===== config.mk =====
export PLATFORM = ihp-sg13g2
export DESIGN_NAME = hazard_unit_sb
export DESIGN_NICKNAME = d
export VERILOG_FILES = /design/src/rtl/hazard_unit_sb.sv
export SDC_FILE = /design/constraint.sdc
export NUM_CORES = 1
export LEC_CHECK = 0
export BUFFER_PORTS_ARGS = -buffer_cell sg13g2_buf_2
export CAP_MARGIN = 15
export CORE_AREA = 20 20 83 86
export CTS_BUF_LIST = sg13g2_buf_4 sg13g2_buf_8 sg13g2_buf_16
export DETAILED_ROUTE_END_ITERATION = 10
export DIE_AREA = 0 0 103 106
export PLACE_DENSITY = 0.61
export SLEW_MARGIN = 20
export SYNTH_ARGS = -nofsm -noshare
export SYNTH_HDL_FRONTEND = slang
export SYNTH_SLANG_ARGS = --single-unit

===== constraint.sdc =====
create_clock -name clk -period 1.9 [get_ports clk]
set_input_delay 0.285 -clock clk [delete_from_list [all_inputs] [get_ports clk]]
set_output_delay 0.285 -clock clk [all_outputs]
set_load 0.02 [all_outputs]

===== src/rtl/hazard_unit_sb.sv =====
// Pipeline hazard unit: load-use scoreboard, MDU busy tracking, jump/branch flush priority.
// Optional stall-cycle performance counter built when HAZARD_PERF_CNT_EN is defined.
module hazard_unit_sb #(
    parameter int REG_ADDR_W  = 5,
    parameter int LOAD_STAGES = 1,
    parameter int MDU_CYCLES  = 4
) (
    input  logic                  clk,
    input  logic                  reset,
    input  logic [REG_ADDR_W-1:0] ifid_rs_i,
    input  logic [REG_ADDR_W-1:0] ifid_rt_i,
    input  logic                  ifid_uses_rt_i,
    input  logic                  ifid_mdu_read_i,
    input  logic                  idex_mem_read_i,
    input  logic [REG_ADDR_W-1:0] idex_rt_i,
    input  logic                  mdu_start_i,
    input  logic                  jmp_ctl_i,
    input  logic                  jr_i,
    input  logic                  branch_taken_i,
    output logic                  pc_write_o,
    output logic                  ifid_write_o,
    output logic                  ctl_flush_o,
    output logic                  ifid_flush_o,
    output logic                  idex_flush_o,
    output logic [31:0]           stall_cycles_o
);

    localparam int MDU_W = (MDU_CYCLES > 1) ? $clog2(MDU_CYCLES) : 1;
    localparam logic [MDU_W-1:0] MDU_RELOAD = MDU_W'(MDU_CYCLES - 1);

    logic                  w_e0_valid;
    logic [REG_ADDR_W-1:0] w_e0_tag;
    logic                  w_e0_hz;
    logic                  w_sb_hz;
    logic                  w_load_hz;
    logic                  w_mdu_busy;
    logic                  w_mdu_hz;
    logic                  w_stall;
    logic [MDU_W-1:0]      r_mdu_cnt;

    // Entry 0 is the load currently in EX; register 0 is never a valid tag.
    assign w_e0_valid = idex_mem_read_i && (idex_rt_i != '0);
    assign w_e0_tag   = idex_rt_i;
    assign w_e0_hz    = w_e0_valid &&
                        ((w_e0_tag == ifid_rs_i) || (ifid_uses_rt_i && (w_e0_tag == ifid_rt_i)));

    generate
        if (LOAD_STAGES > 1) begin : g_sb
            logic [LOAD_STAGES-1:1] r_sb_valid;
            logic [REG_ADDR_W-1:0]  r_sb_tag [1:LOAD_STAGES-1];

            // Loads age through the scoreboard whether or not the pipeline is stalled.
            always_ff @(posedge clk) begin
                if (reset) begin
                    r_sb_valid <= '0;
                    for (int k = 1; k < LOAD_STAGES; k++) r_sb_tag[k] <= '0;
                end else begin
                    r_sb_valid[1] <= w_e0_valid;
                    r_sb_tag[1]   <= w_e0_tag;
                    for (int k = 2; k < LOAD_STAGES; k++) begin
                        r_sb_valid[k] <= r_sb_valid[k-1];
                        r_sb_tag[k]   <= r_sb_tag[k-1];
                    end
                end
            end

            always_comb begin
                w_sb_hz = 1'b0;
                for (int k = 1; k < LOAD_STAGES; k++) begin
                    if (r_sb_valid[k] &&
                        ((r_sb_tag[k] == ifid_rs_i) ||
                         (ifid_uses_rt_i && (r_sb_tag[k] == ifid_rt_i))))
                        w_sb_hz = 1'b1;
                end
            end
        end else begin : g_no_sb
            assign w_sb_hz = 1'b0;
        end
    endgenerate

    assign w_load_hz = w_e0_hz || w_sb_hz;

    // A new mult/div reloads the counter even while a previous one is still busy.
    always_ff @(posedge clk) begin
        if (reset)
            r_mdu_cnt <= '0;
        else if (mdu_start_i)
            r_mdu_cnt <= MDU_RELOAD;
        else if (r_mdu_cnt != '0)
            r_mdu_cnt <= r_mdu_cnt - MDU_W'(1);
    end

    assign w_mdu_busy = mdu_start_i || (r_mdu_cnt != '0);
    assign w_mdu_hz   = ifid_mdu_read_i && w_mdu_busy;
    assign w_stall    = w_load_hz || w_mdu_hz;

    // Taken branch beats stall (ID is wrong-path); stall beats jumps (jr needs its rs).
    always_comb begin
        pc_write_o   = 1'b1;
        ifid_write_o = 1'b1;
        ctl_flush_o  = 1'b1;
        ifid_flush_o = 1'b1;
        idex_flush_o = 1'b1;
        if (!reset) begin
            if (branch_taken_i) begin
                ifid_flush_o = 1'b0;
                idex_flush_o = 1'b0;
            end else if (w_stall) begin
                pc_write_o   = 1'b0;
                ifid_write_o = 1'b0;
                ctl_flush_o  = 1'b0;
            end else if (jmp_ctl_i || jr_i) begin
                ifid_flush_o = 1'b0;
                idex_flush_o = 1'b0;
            end
        end
    end

`ifdef HAZARD_PERF_CNT_EN
    logic [31:0] r_stall_cnt;

    always_ff @(posedge clk) begin
        if (reset)
            r_stall_cnt <= '0;
        else if (!pc_write_o && (r_stall_cnt != 32'hFFFF_FFFF))
            r_stall_cnt <= r_stall_cnt + 32'd1;
    end

    assign stall_cycles_o = reset ? 32'd0 : r_stall_cnt;
`else
    assign stall_cycles_o = 32'd0;
`endif

endmodule


==> impl_metrics.env, run 1 <==
export IMPL_num_antenna_cells=0
export IMPL_grt_pass1_wl_um=3260
export IMPL_synth_most_common_cell="buf_1"
export IMPL_end_kind="primary output"
export IMPL_whs_path_depth=2
export IMPL_postCtsSetupBuffers=0
export IMPL_skew_ns=0.000752
export IMPL_io_pins=61
export IMPL_ctsHtreeMaxLevel=1
export IMPL_stdcell_area_um2=998
export IMPL_syn_to_final_growth_pct=38.2
export IMPL_numCtsBuffers=3
export IMPL_drtIter0Drc=13
export IMPL_regMostFlops="r_mdu_cnt"
export IMPL_port_buffers=28
export IMPL_comb_power_share_pct=36.9
export IMPL_dpl_cell_area_um2=954
export IMPL_crit_arrival_ns=1.07
export IMPL_power_switching_mw=0.0691
export IMPL_ir_worst_vdd_mv=0.468
export IMPL_root_buffer="buf_4"
export IMPL_die_x_um=103
export IMPL_ant_nets=0
export IMPL_path_max_fanout=3
export IMPL_synth_seq_area_share_pct=13.6
export IMPL_grt_pass1_vias=413
export IMPL_seqPwrFrac_pct=28.5
export IMPL_reg_top3="r_mdu_cnt x2"
export IMPL_fin_crit_ns=1.36
export IMPL_ys_types=18
export IMPL_ys_seq_elements=2
export IMPL_ys_top_cells_by_area="buf_1 (35%), xor2_1 (18%), dfrbpq_1 (14%), nor2_1 (7.0%), o21ai_1 (3.8%)"
export IMPL_drcViolationCount=0
export IMPL_setup_viol=0
export IMPL_vias_per_cell=3.59
export IMPL_worst_pin_slew_ns=0.143
export IMPL_wirelength_um=2380
export IMPL_clkPwrFrac_pct=34.6
export IMPL_switching_share_pct=32.4
export IMPL_slew_headroom_pct=94.3
export IMPL_ys_warnings_count=1
export IMPL_synthesis_area_um2=722
export IMPL_yosys_area_top_type_share_pct=35.2
export IMPL_clock_path_buffers=2
export IMPL_tns_ns=0
export IMPL_dieArea_mm2=0.0109
export IMPL_grt_start_max_net_pins=5
export IMPL_hpwl_um=2230
export IMPL_clk_latency_ns=0.15
export IMPL_largest_reg_flops=2
export IMPL_cts_sinks=2
export IMPL_p_int_mw=0.144
export IMPL_antenna_found_initial=0
export IMPL_initial_utilization_pct=19.1
export IMPL_final_max_slew_viol_count=0
export IMPL_dr_pass1_iters=4
export IMPL_synth_common_cells="buf_1 (35), xor2_1 (9), nor2_1 (7)"
export IMPL_fmax_mhz=736
export IMPL_cellPowerDensity_mw_per_mm2=214
export IMPL_hold_viol_final=0
export IMPL_syn_inst=71
export IMPL_p_leak_nw=174
export IMPL_cap_violations=0
export IMPL_routabilityCongestion=0.617
export IMPL_crit_type="in2out"
export IMPL_n_tap_cell=0
export IMPL_core_area_mm2=0.00377
export IMPL_hold_class="in2reg"
export IMPL_layout_drive_gt1_share_pct=33.3
export IMPL_cts_resized=0
export IMPL_vias=355
export IMPL_startpoint_type="input pin"
export IMPL_finalCritPeriodShare_pct=71.5
export IMPL_clk_pin_slew_worst_paths_ns=0.02
export IMPL_grt_usage_pct=3.04
export IMPL_synth_area_leader_cell="buf_1"
export IMPL_nets=125
export IMPL_grt_overflow=0
export IMPL_placementRows=16
export IMPL_fp_dieH_um=106
export IMPL_r2r_cells=3
export IMPL_crit_required_ns=1.62
export IMPL_syn_area_per_cell_um2=10.2
export IMPL_status="completed"
export IMPL_rsz0062_at_grt="false"
export IMPL_wl_per_cell_um=24.0
export IMPL_ys_flop_type="dfrbpq_1"
export IMPL_cts_tree="done"
export IMPL_drv_fanout=0
export IMPL_cts_hold_buf=0
==> power by group through the flow <==
stage / logic, mW / clock network, mW / registers (mW)
detailed placement: 0.0747 / 0 / 0.0610
finish: 0.0787 / 0.0738 / 0.0606
floorplan: 0.0625 / 0 / 0.0608
global placement: 0.0740 / 0 / 0.0609
global route: 0.0862 / 0.0798 / 0.0609
CTS: 0.0750 / 0.0758 / 0.0606
==> final timing paths <==
check        slack (ns)         start      endpoint
max reg2reg        1.45  r_mdu_cnt[0]  r_mdu_cnt[0]
min reg2reg        0.32  r_mdu_cnt[1]  r_mdu_cnt[1]
max                0.54  idex_rt_i[4]  idex_flush_o
min                0.28         reset  r_mdu_cnt[0]
==> worst max-delay path, stage by stage <==
cell,delay [ns]
buf_2,0.08
xor2_1,0.11
nor4_2,0.14
a22oi_1,0.11
o21ai_1,0.11
a21o_1,0.13
buf_2,0.11
==> cells by family after synthesis <==
logic type,Yosys count,share of synthesized area (%)
AND/OR/NAND/NOR,13,18.1
XOR/XNOR,10,20.1
other,2,2.01
AO/OA/AOI/OAI,7,9.54
flip-flops,2,13.6
buffers and inverters,37,36.7
==> metrics by stage <==
stage | setup slack [ns] | cells | total power [mW] | hold slack, ns | utilization [%]
after floorplan | 0.563 | 103 | 0.123 | 0.292 | -
after global placement | 0.548 | 96 | 0.135 | 0.307 | 25.3
after detailed placement | 0.531 | 96 | 0.136 | 0.314 | 25.3
after CTS | 0.524 | 99 | 0.211 | 0.279 | 26.4
after global routing | 0.442 | 99 | 0.227 | 0.290 | 26.4
final | 0.541 | 99 | 0.213 | 0.280 | 26.4
==> final cells by class <==
cell class | instances | area [µm²]
Timing Repair Buffer | 28 | 254
Multi-Input combinational cell | 30 | 345
Fill cell | 280 | 2780
Clock buffer | 3 | 43.5
Sequential cell | 2 | 98.0
Inverter | 2 | 10.9
Tie cell | 34 | 247
==> cells in the final DEF (no fill, tap or decap), types with 2 or more instances in the layout <==
cell / count
a21oi_1: 2
buf_2: 28
buf_4: 3
dfrbpq_1: 2
inv_1: 2
nor2_1: 7
o21ai_1: 3
tiehi: 2
tielo: 32
xor2_1: 9
==> layer usage <==
| layer | track usage (%) | vias to the layer above | routed length [µm] | share of wire (%) |
|---|---|---|---|---|
| Metal1 | - | 213 | - | - |
| Metal2 | 6.30 | 140 | 1070 | 45 |
| Metal3 | 5.89 | 2 | 1300 | 55 |
| Metal4 | 0 | 0 | 7 | 0.29 |
| Metal5 | 0 | - | 0 | 0 |
(Power assumes the default switching activity.)
==> run 2, diff against run 1 <==
- ABC_AREA: unset -> 1
- PLACE_DENSITY: 0.61 -> 0.65
- clock period: 1.9 -> 1.2 ns (I/O delays scaled with it)
==> run 2 against run 1 <==
First-iteration DRC count is 54% lower. Sequential share of layout area is 1.9 points lower. Cell count is 20% higher. Via count is 17% higher. Routed wire length is 6.7% higher. Clock-buffer cell count stayed put. Largest cell class unchanged. Highest routed layer unchanged.
==> impl_metrics.env, run 2 <==
export IMPL_slew_headroom_pct=94.4
export IMPL_ys_seq_elements=2
export IMPL_hold_viol_final=0
export IMPL_antenna_found_initial=0
export IMPL_ys_warnings_count=1
export IMPL_wirelength_um=2540
export IMPL_syn_inst=90
export IMPL_initial_utilization_pct=21.4
export IMPL_grt_start_max_net_pins=5
export IMPL_multi_input_area_um2=414
export IMPL_cts_sinks=2
export IMPL_die_x_um=103
export IMPL_routabilityCongestion=0.529
export IMPL_cellPowerDensity_mw_per_mm2=298
export IMPL_crit_arrival_ns=0.93
export IMPL_syn_to_final_growth_pct=52.0
export IMPL_ir_worst_vdd_mv=1.83
export IMPL_vias=414
export IMPL_io_pins=61
export IMPL_placementRows=16
export IMPL_synth_compound_area_share_pct=4.48
export IMPL_final_common_cell="tielo"
export IMPL_grt_pass1_wl_um=3450
export IMPL_hpwl_um=2330
export IMPL_ctsHtreeMaxLevel=1
export IMPL_syn_area_per_cell_um2=8.99
export IMPL_rsz0062_at_grt="true"
export IMPL_wl_metal2_um=1640
export IMPL_critPathMaxStageDelay_ns=0.11
export IMPL_ys_flop_type="dfrbpq_1"
export IMPL_worst_pin_slew_ns=0.140
export IMPL_synth_most_common_cell="buf_1"
export IMPL_clock_path_buffers=2
export IMPL_cts_tree="done"
export IMPL_wl_metal4_um=3
export IMPL_fmax_mhz=904
export IMPL_clk_latency_ns=0.15
export IMPL_synth_comb_area_leader="buffers and inverters"
export IMPL_core_area_mm2=0.00377
export IMPL_num_antenna_cells=0
export IMPL_ys_types=19
export IMPL_seq_area_um2=98.0
export IMPL_layout_drive_gt1_share_pct=35.3
export IMPL_crit_path_cell_trace="buf_2 -> inv_1 -> nand2_2 -> nand2_2 -> nor2_1 -> nand3_1 -> nand2_2 -> nand2_2 -> nand2_2 -> buf_1 -> nand2_2 -> nand2_1 -> buf_2"
export IMPL_numCtsBuffers=3
export IMPL_clk_pin_slew_worst_paths_ns=0.02
export IMPL_cpMostUsedCell="nand2_2"
export IMPL_cp_num_buf_inv=4
export IMPL_startpoint_type="input pin"
export IMPL_stdcell_area_mm2=0.00123
export IMPL_drcViolationCount=0
export IMPL_r2r_slack_ns=0.74
export IMPL_crit_family="simple AND/OR/NAND/NOR gates"
export IMPL_synthesis_area_um2=809
export IMPL_p_leak_nw=163
export IMPL_nets=145
export IMPL_skew_ns=0.000288
export IMPL_vias_per_cell=3.48
export IMPL_whs_path_depth=3
export IMPL_crit_path_top_delay_cell="buf_2"
export IMPL_wl_per_cell_um=21.3
export IMPL_synth_common_cells="buf_1 (35), nand2_1 (13), inv_1 (8)"
export IMPL_n_tap_cell=0
export IMPL_final_cells=119
export IMPL_dpl_cell_area_mm2=0.00104
export IMPL_r2r_cells=2
export IMPL_setup_viol=0
export IMPL_path_max_fanout=4
export IMPL_final_max_slew_viol_count=0
export IMPL_status="completed"
export IMPL_drtIter0Drc=6
export IMPL_crit_end="idex_flush_o"
export IMPL_largest_reg_flops=2
export IMPL_r2r_end="r_mdu_cnt[1]"
export IMPL_reg2reg_from="r_mdu_cnt[1]"
export IMPL_crit_type="in2out"
export IMPL_final_cell_mix="tielo (32), buf_2 (23), nand2_1 (9), inv_1 (8), nand2_2 (7)"
export IMPL_reg_top3="r_mdu_cnt x2"
export IMPL_fp_dieH_um=106
export IMPL_path_depth=13
export IMPL_finalCritPeriodShare_pct=92.2
export IMPL_ys_top_cells_by_area="buf_1 (31%), dfrbpq_1 (12%), nand2_1 (12%), inv_1 (5.4%), nor2_1 (5.4%)"
export IMPL_hold_class="in2reg"
export IMPL_cap_violations=0
export IMPL_grt_pass1_vias=434
export IMPL_root_buffer="buf_4"
export IMPL_drv_fanout=0
export IMPL_dieArea_mm2=0.0109
export IMPL_yosys_area_top_type_share_pct=31.4
export IMPL_synth_xor_area_share_pct=10.8
export IMPL_crit_required_ns=1.02
export IMPL_grt_usage_pct=3.23
export IMPL_yosys_area_share_simple_pct=33.2
export IMPL_regMostFlops="r_mdu_cnt"
export IMPL_route_metal3_wl_um=890
export IMPL_grt_overflow=0
export IMPL_ant_nets=0
export IMPL_hold_ws_ns=0.237
export IMPL_dr_pass1_iters=4
export IMPL_synth_area_leader_cell="buf_1"
export IMPL_fin_crit_ns=1.11
export IMPL_synthMuxAreaShare_pct=0
export IMPL_fillers=272
export IMPL_placed_cells=115
export IMPL_port_buffers=28
export IMPL_tns_ns=0
export IMPL_setup_worst_path_start="idex_rt_i[1]"
export IMPL_synth_seq_area_share_pct=12.1
export IMPL_end_kind="primary output"
==> run 2: final cells by class <==
type | instances | area share, %
Multi-Input combinational cell | 42 | 33.6
Timing Repair Buffer | 29 | 30.7
Tie cell | 34 | 20.1
Sequential cell | 2 | 7.96
Inverter | 9 | 4.13
Clock buffer | 3 | 3.54
==> run 2: worst min-delay path by stage <==
stage              endpoint         start  slack [ns]
6_report       r_mdu_cnt[0]   mdu_start_i        0.24
5_1_grt        r_mdu_cnt[0]   mdu_start_i        0.25
4_1_cts        r_mdu_cnt[0]   mdu_start_i        0.24
3_5_place_dp   r_mdu_cnt[0]  r_mdu_cnt[0]        0.29
3_3_place_gp   r_mdu_cnt[0]  r_mdu_cnt[0]        0.27
2_1_floorplan  r_mdu_cnt[0]  r_mdu_cnt[0]        0.26
==> run 2: metal layers <==
| layer | part of all wire (%) | up-vias | GRT usage, % |
|---|---|---|---|
| Metal1 | - | 259 | - |
| Metal2 | 65 | 153 | 9.38 |
| Metal3 | 35 | 2 | 4.31 |
| Metal4 | 0.12 | 0 | 0 |
| Metal5 | 0 | - | 0 |
==> run 2: cells by family after synthesis <==
| kind of cell | after synthesis |
|---|---|
| buffers and inverters | 44 |
| AND/OR/NAND/NOR | 32 |
| XOR/XNOR | 6 |
| AO/OA/AOI/OAI | 4 |
| flip-flops | 2 |
| other | 2 |
==> run 2: worst reg2reg max path, delay by kind of cell (launching register included) <==
family	cells	stage delay, ns
flops	1	0.17
compound gates	2	0.17
==> run 2: stage by stage <==
stage          util [%]  total power [mW]  worst slack, ns
5_1_grt            32.6             0.389          -0.0198
6_report           32.6             0.366           0.0934
3_3_place_gp       27.6             0.221           0.0803
4_1_cts            28.7             0.342           0.0560
3_5_place_dp       27.6             0.223           0.0584
2_1_floorplan         -             0.202            0.132
==> run 2: power by group <==
| group | switching [mW] | internal (mW) |
|---|---|---|
| Combinational | 0.0871 | 0.0657 |
| Clock | 0.0257 | 0.0903 |
| Sequential | 0.00163 | 0.0954 |
==> run 2: timing repair <==
action / in CTS / in global routing
hold buffers: 0 / 0
resized for setup: 0 / 13
endpoints found under the setup margin: 0 / 3
hold endpoints to repair: 0 / 0
setup buffers: 0 / 1
==> run 3, diff against run 2 <==
- PLACE_DENSITY: 0.65 -> 0.56
- SETUP_SLACK_MARGIN: unset -> 0.4
==> run 3 against run 2 <==
Die area unchanged. Critical path depth shrank 4. Largest cell class unchanged. Maximum frequency up 5.1%. Critical endpoint is now pc_write_o. Highest routed layer is now Metal3.
==> impl_metrics.env, run 3 (synthesis results as in run 2) <==
export IMPL_num_antenna_cells=0
export IMPL_regMostFlops="r_mdu_cnt"
export IMPL_dpl_cell_area_mm2=0.00105
export IMPL_ant_nets=0
export IMPL_seqPwrFrac_pct=25.5
export IMPL_p_leak_nw=159
export IMPL_comb_power_share_pct=43.8
export IMPL_clock_path_buffers=2
export IMPL_tns_ns=0
export IMPL_n_tap_cell=0
export IMPL_fp_dieH_um=106
export IMPL_numCtsBuffers=3
export IMPL_crit_required_ns=1.02
export IMPL_grt_start_max_net_pins=5
export IMPL_cap_violations=0
export IMPL_route_metal3_wl_um=1180
export IMPL_slew_headroom_pct=95.4
export IMPL_cts_tree="done"
export IMPL_placed_cells=115
export IMPL_final_max_slew_viol_count=0
export IMPL_cts_sinks=2
export IMPL_clk_latency_ns=0.15
export IMPL_layout_drive_gt1_share_pct=42.9
export IMPL_finalCritPeriodShare_pct=87.7
export IMPL_power_switching_mw=0.119
export IMPL_grt_pass1_vias=464
export IMPL_die_x_um=103
export IMPL_clkPwrFrac_pct=30.7
export IMPL_drv_fanout=0
export IMPL_setup_viol=0
export IMPL_crit_arrival_ns=0.87
export IMPL_p_int_mw=0.263
export IMPL_wl_metal2_um=1400
export IMPL_cellPowerDensity_mw_per_mm2=289
export IMPL_drtIter0Drc=9
export IMPL_path_max_fanout=3
export IMPL_io_pins=61
export IMPL_status="completed"
export IMPL_ctsHtreeMaxLevel=1
export IMPL_fmax_mhz=950
export IMPL_drcViolationCount=0
export IMPL_grt_usage_pct=3.20
export IMPL_core_area_mm2=0.00377
export IMPL_switching_share_pct=31.1
export IMPL_clk_pin_slew_worst_paths_ns=0.02
export IMPL_dr_pass1_iters=3
export IMPL_wirelength_um=2580
export IMPL_hold_viol_final=0
export IMPL_nets=145
export IMPL_initial_utilization_pct=21.4
export IMPL_antenna_found_initial=0
export IMPL_ir_worst_vdd_mv=1.82
export IMPL_wl_metal4_um=0
export IMPL_end_kind="primary output"
export IMPL_hpwl_um=2280
export IMPL_port_buffers=28
export IMPL_rsz0062_at_grt="true"
export IMPL_syn_to_final_growth_pct=63.2
export IMPL_utilization_pct=35.0
export IMPL_fin_crit_ns=1.05
export IMPL_vias_per_cell=3.66
export IMPL_final_cells=119
export IMPL_startpoint_type="input pin"
export IMPL_highest_signal_layer="Metal3"
export IMPL_placementRows=16
export IMPL_hold_ws_ns=0.228
export IMPL_crit_type="in2out"
export IMPL_root_buffer="buf_4"
export IMPL_final_common_cell="tielo"
export IMPL_reg_top3="r_mdu_cnt x2"
export IMPL_largest_reg_flops=2
export IMPL_worst_pin_slew_ns=0.116
export IMPL_grt_overflow=0
export IMPL_r2r_slack_ns=0.72
export IMPL_cts_hold_buf=0
export IMPL_routabilityCongestion=0.590
export IMPL_stdcell_area_mm2=0.00132
export IMPL_hold_class="in2reg"
export IMPL_wl_per_cell_um=21.7
export IMPL_dieArea_mm2=0.0109
export IMPL_vias=435
export IMPL_grt_pass1_wl_um=3530
export IMPL_skew_ns=0.000929
export IMPL_final_cell_mix="tielo (32), buf_2 (19), nand2_2 (11), buf_8 (7)"
## run 3: cell type report
| cell class | instances | area, µm² |
|---|---|---|
| fillers | 276 | 2450 |
| clock buffers | 3 | 43.5 |
| multi-input cells | 42 | 439 |
| repair buffers | 29 | 435 |
| tie cells | 34 | 247 |
| inverters | 9 | 58.1 |
| flip-flops and latches | 2 | 98.0 |
## run 3: power by group through the flow
stage / clock, mW / combinational (mW) / sequential [mW]
floorplan: 0 / 0.111 / 0.0973
global placement: 0 / 0.124 / 0.0976
detailed placement: 0 / 0.126 / 0.0977
CTS: 0.120 / 0.156 / 0.0972
global route: 0.124 / 0.181 / 0.0977
finish: 0.117 / 0.167 / 0.0972
## run 3: critical path, cell delays in order
cell and delay (ns):
buf_2 0.06, xor2_1 0.10, nor2_1 0.07, nand3_1 0.09, nand2_1 0.05, nand2_2 0.05, nand2_2 0.04, nand3_1 0.10
buf_2 0.13
## run 3: what timing repair did
item / 4_1_cts / 5_1_grt
endpoints found under the setup margin: 5 / 5
resized for setup: 18 / 7
setup buffers: 0 / 1
pin swaps: 12 / 8
## run 3: final timing paths
check | from | to | cells past startpoint
setup reg to reg | r_mdu_cnt[1] | r_mdu_cnt[1] | 2
hold / removal | mdu_start_i | r_mdu_cnt[0] | 3
setup / recovery | ifid_rt_i[0] | pc_write_o | 9
hold reg to reg | r_mdu_cnt[0] | r_mdu_cnt[0] | 1
## run 3: stage by stage
| stage | total power [mW] | setup WS, ns |
|---|---|---|
| floorplan | 0.208 | 0.132 |
| global placement | 0.222 | 0.126 |
| detailed placement | 0.224 | 0.0839 |
| CTS | 0.374 | 0.129 |
| global route | 0.403 | 0.0859 |
| finish | 0.381 | 0.148 |
## run 3: metal layers
metal | vias up | global-route usage, %
Metal5 | - | 0
Metal4 | 0 | 0
Metal3 | 0 | 5.23
Metal2 | 175 | 7.95
Metal1 | 260 | -
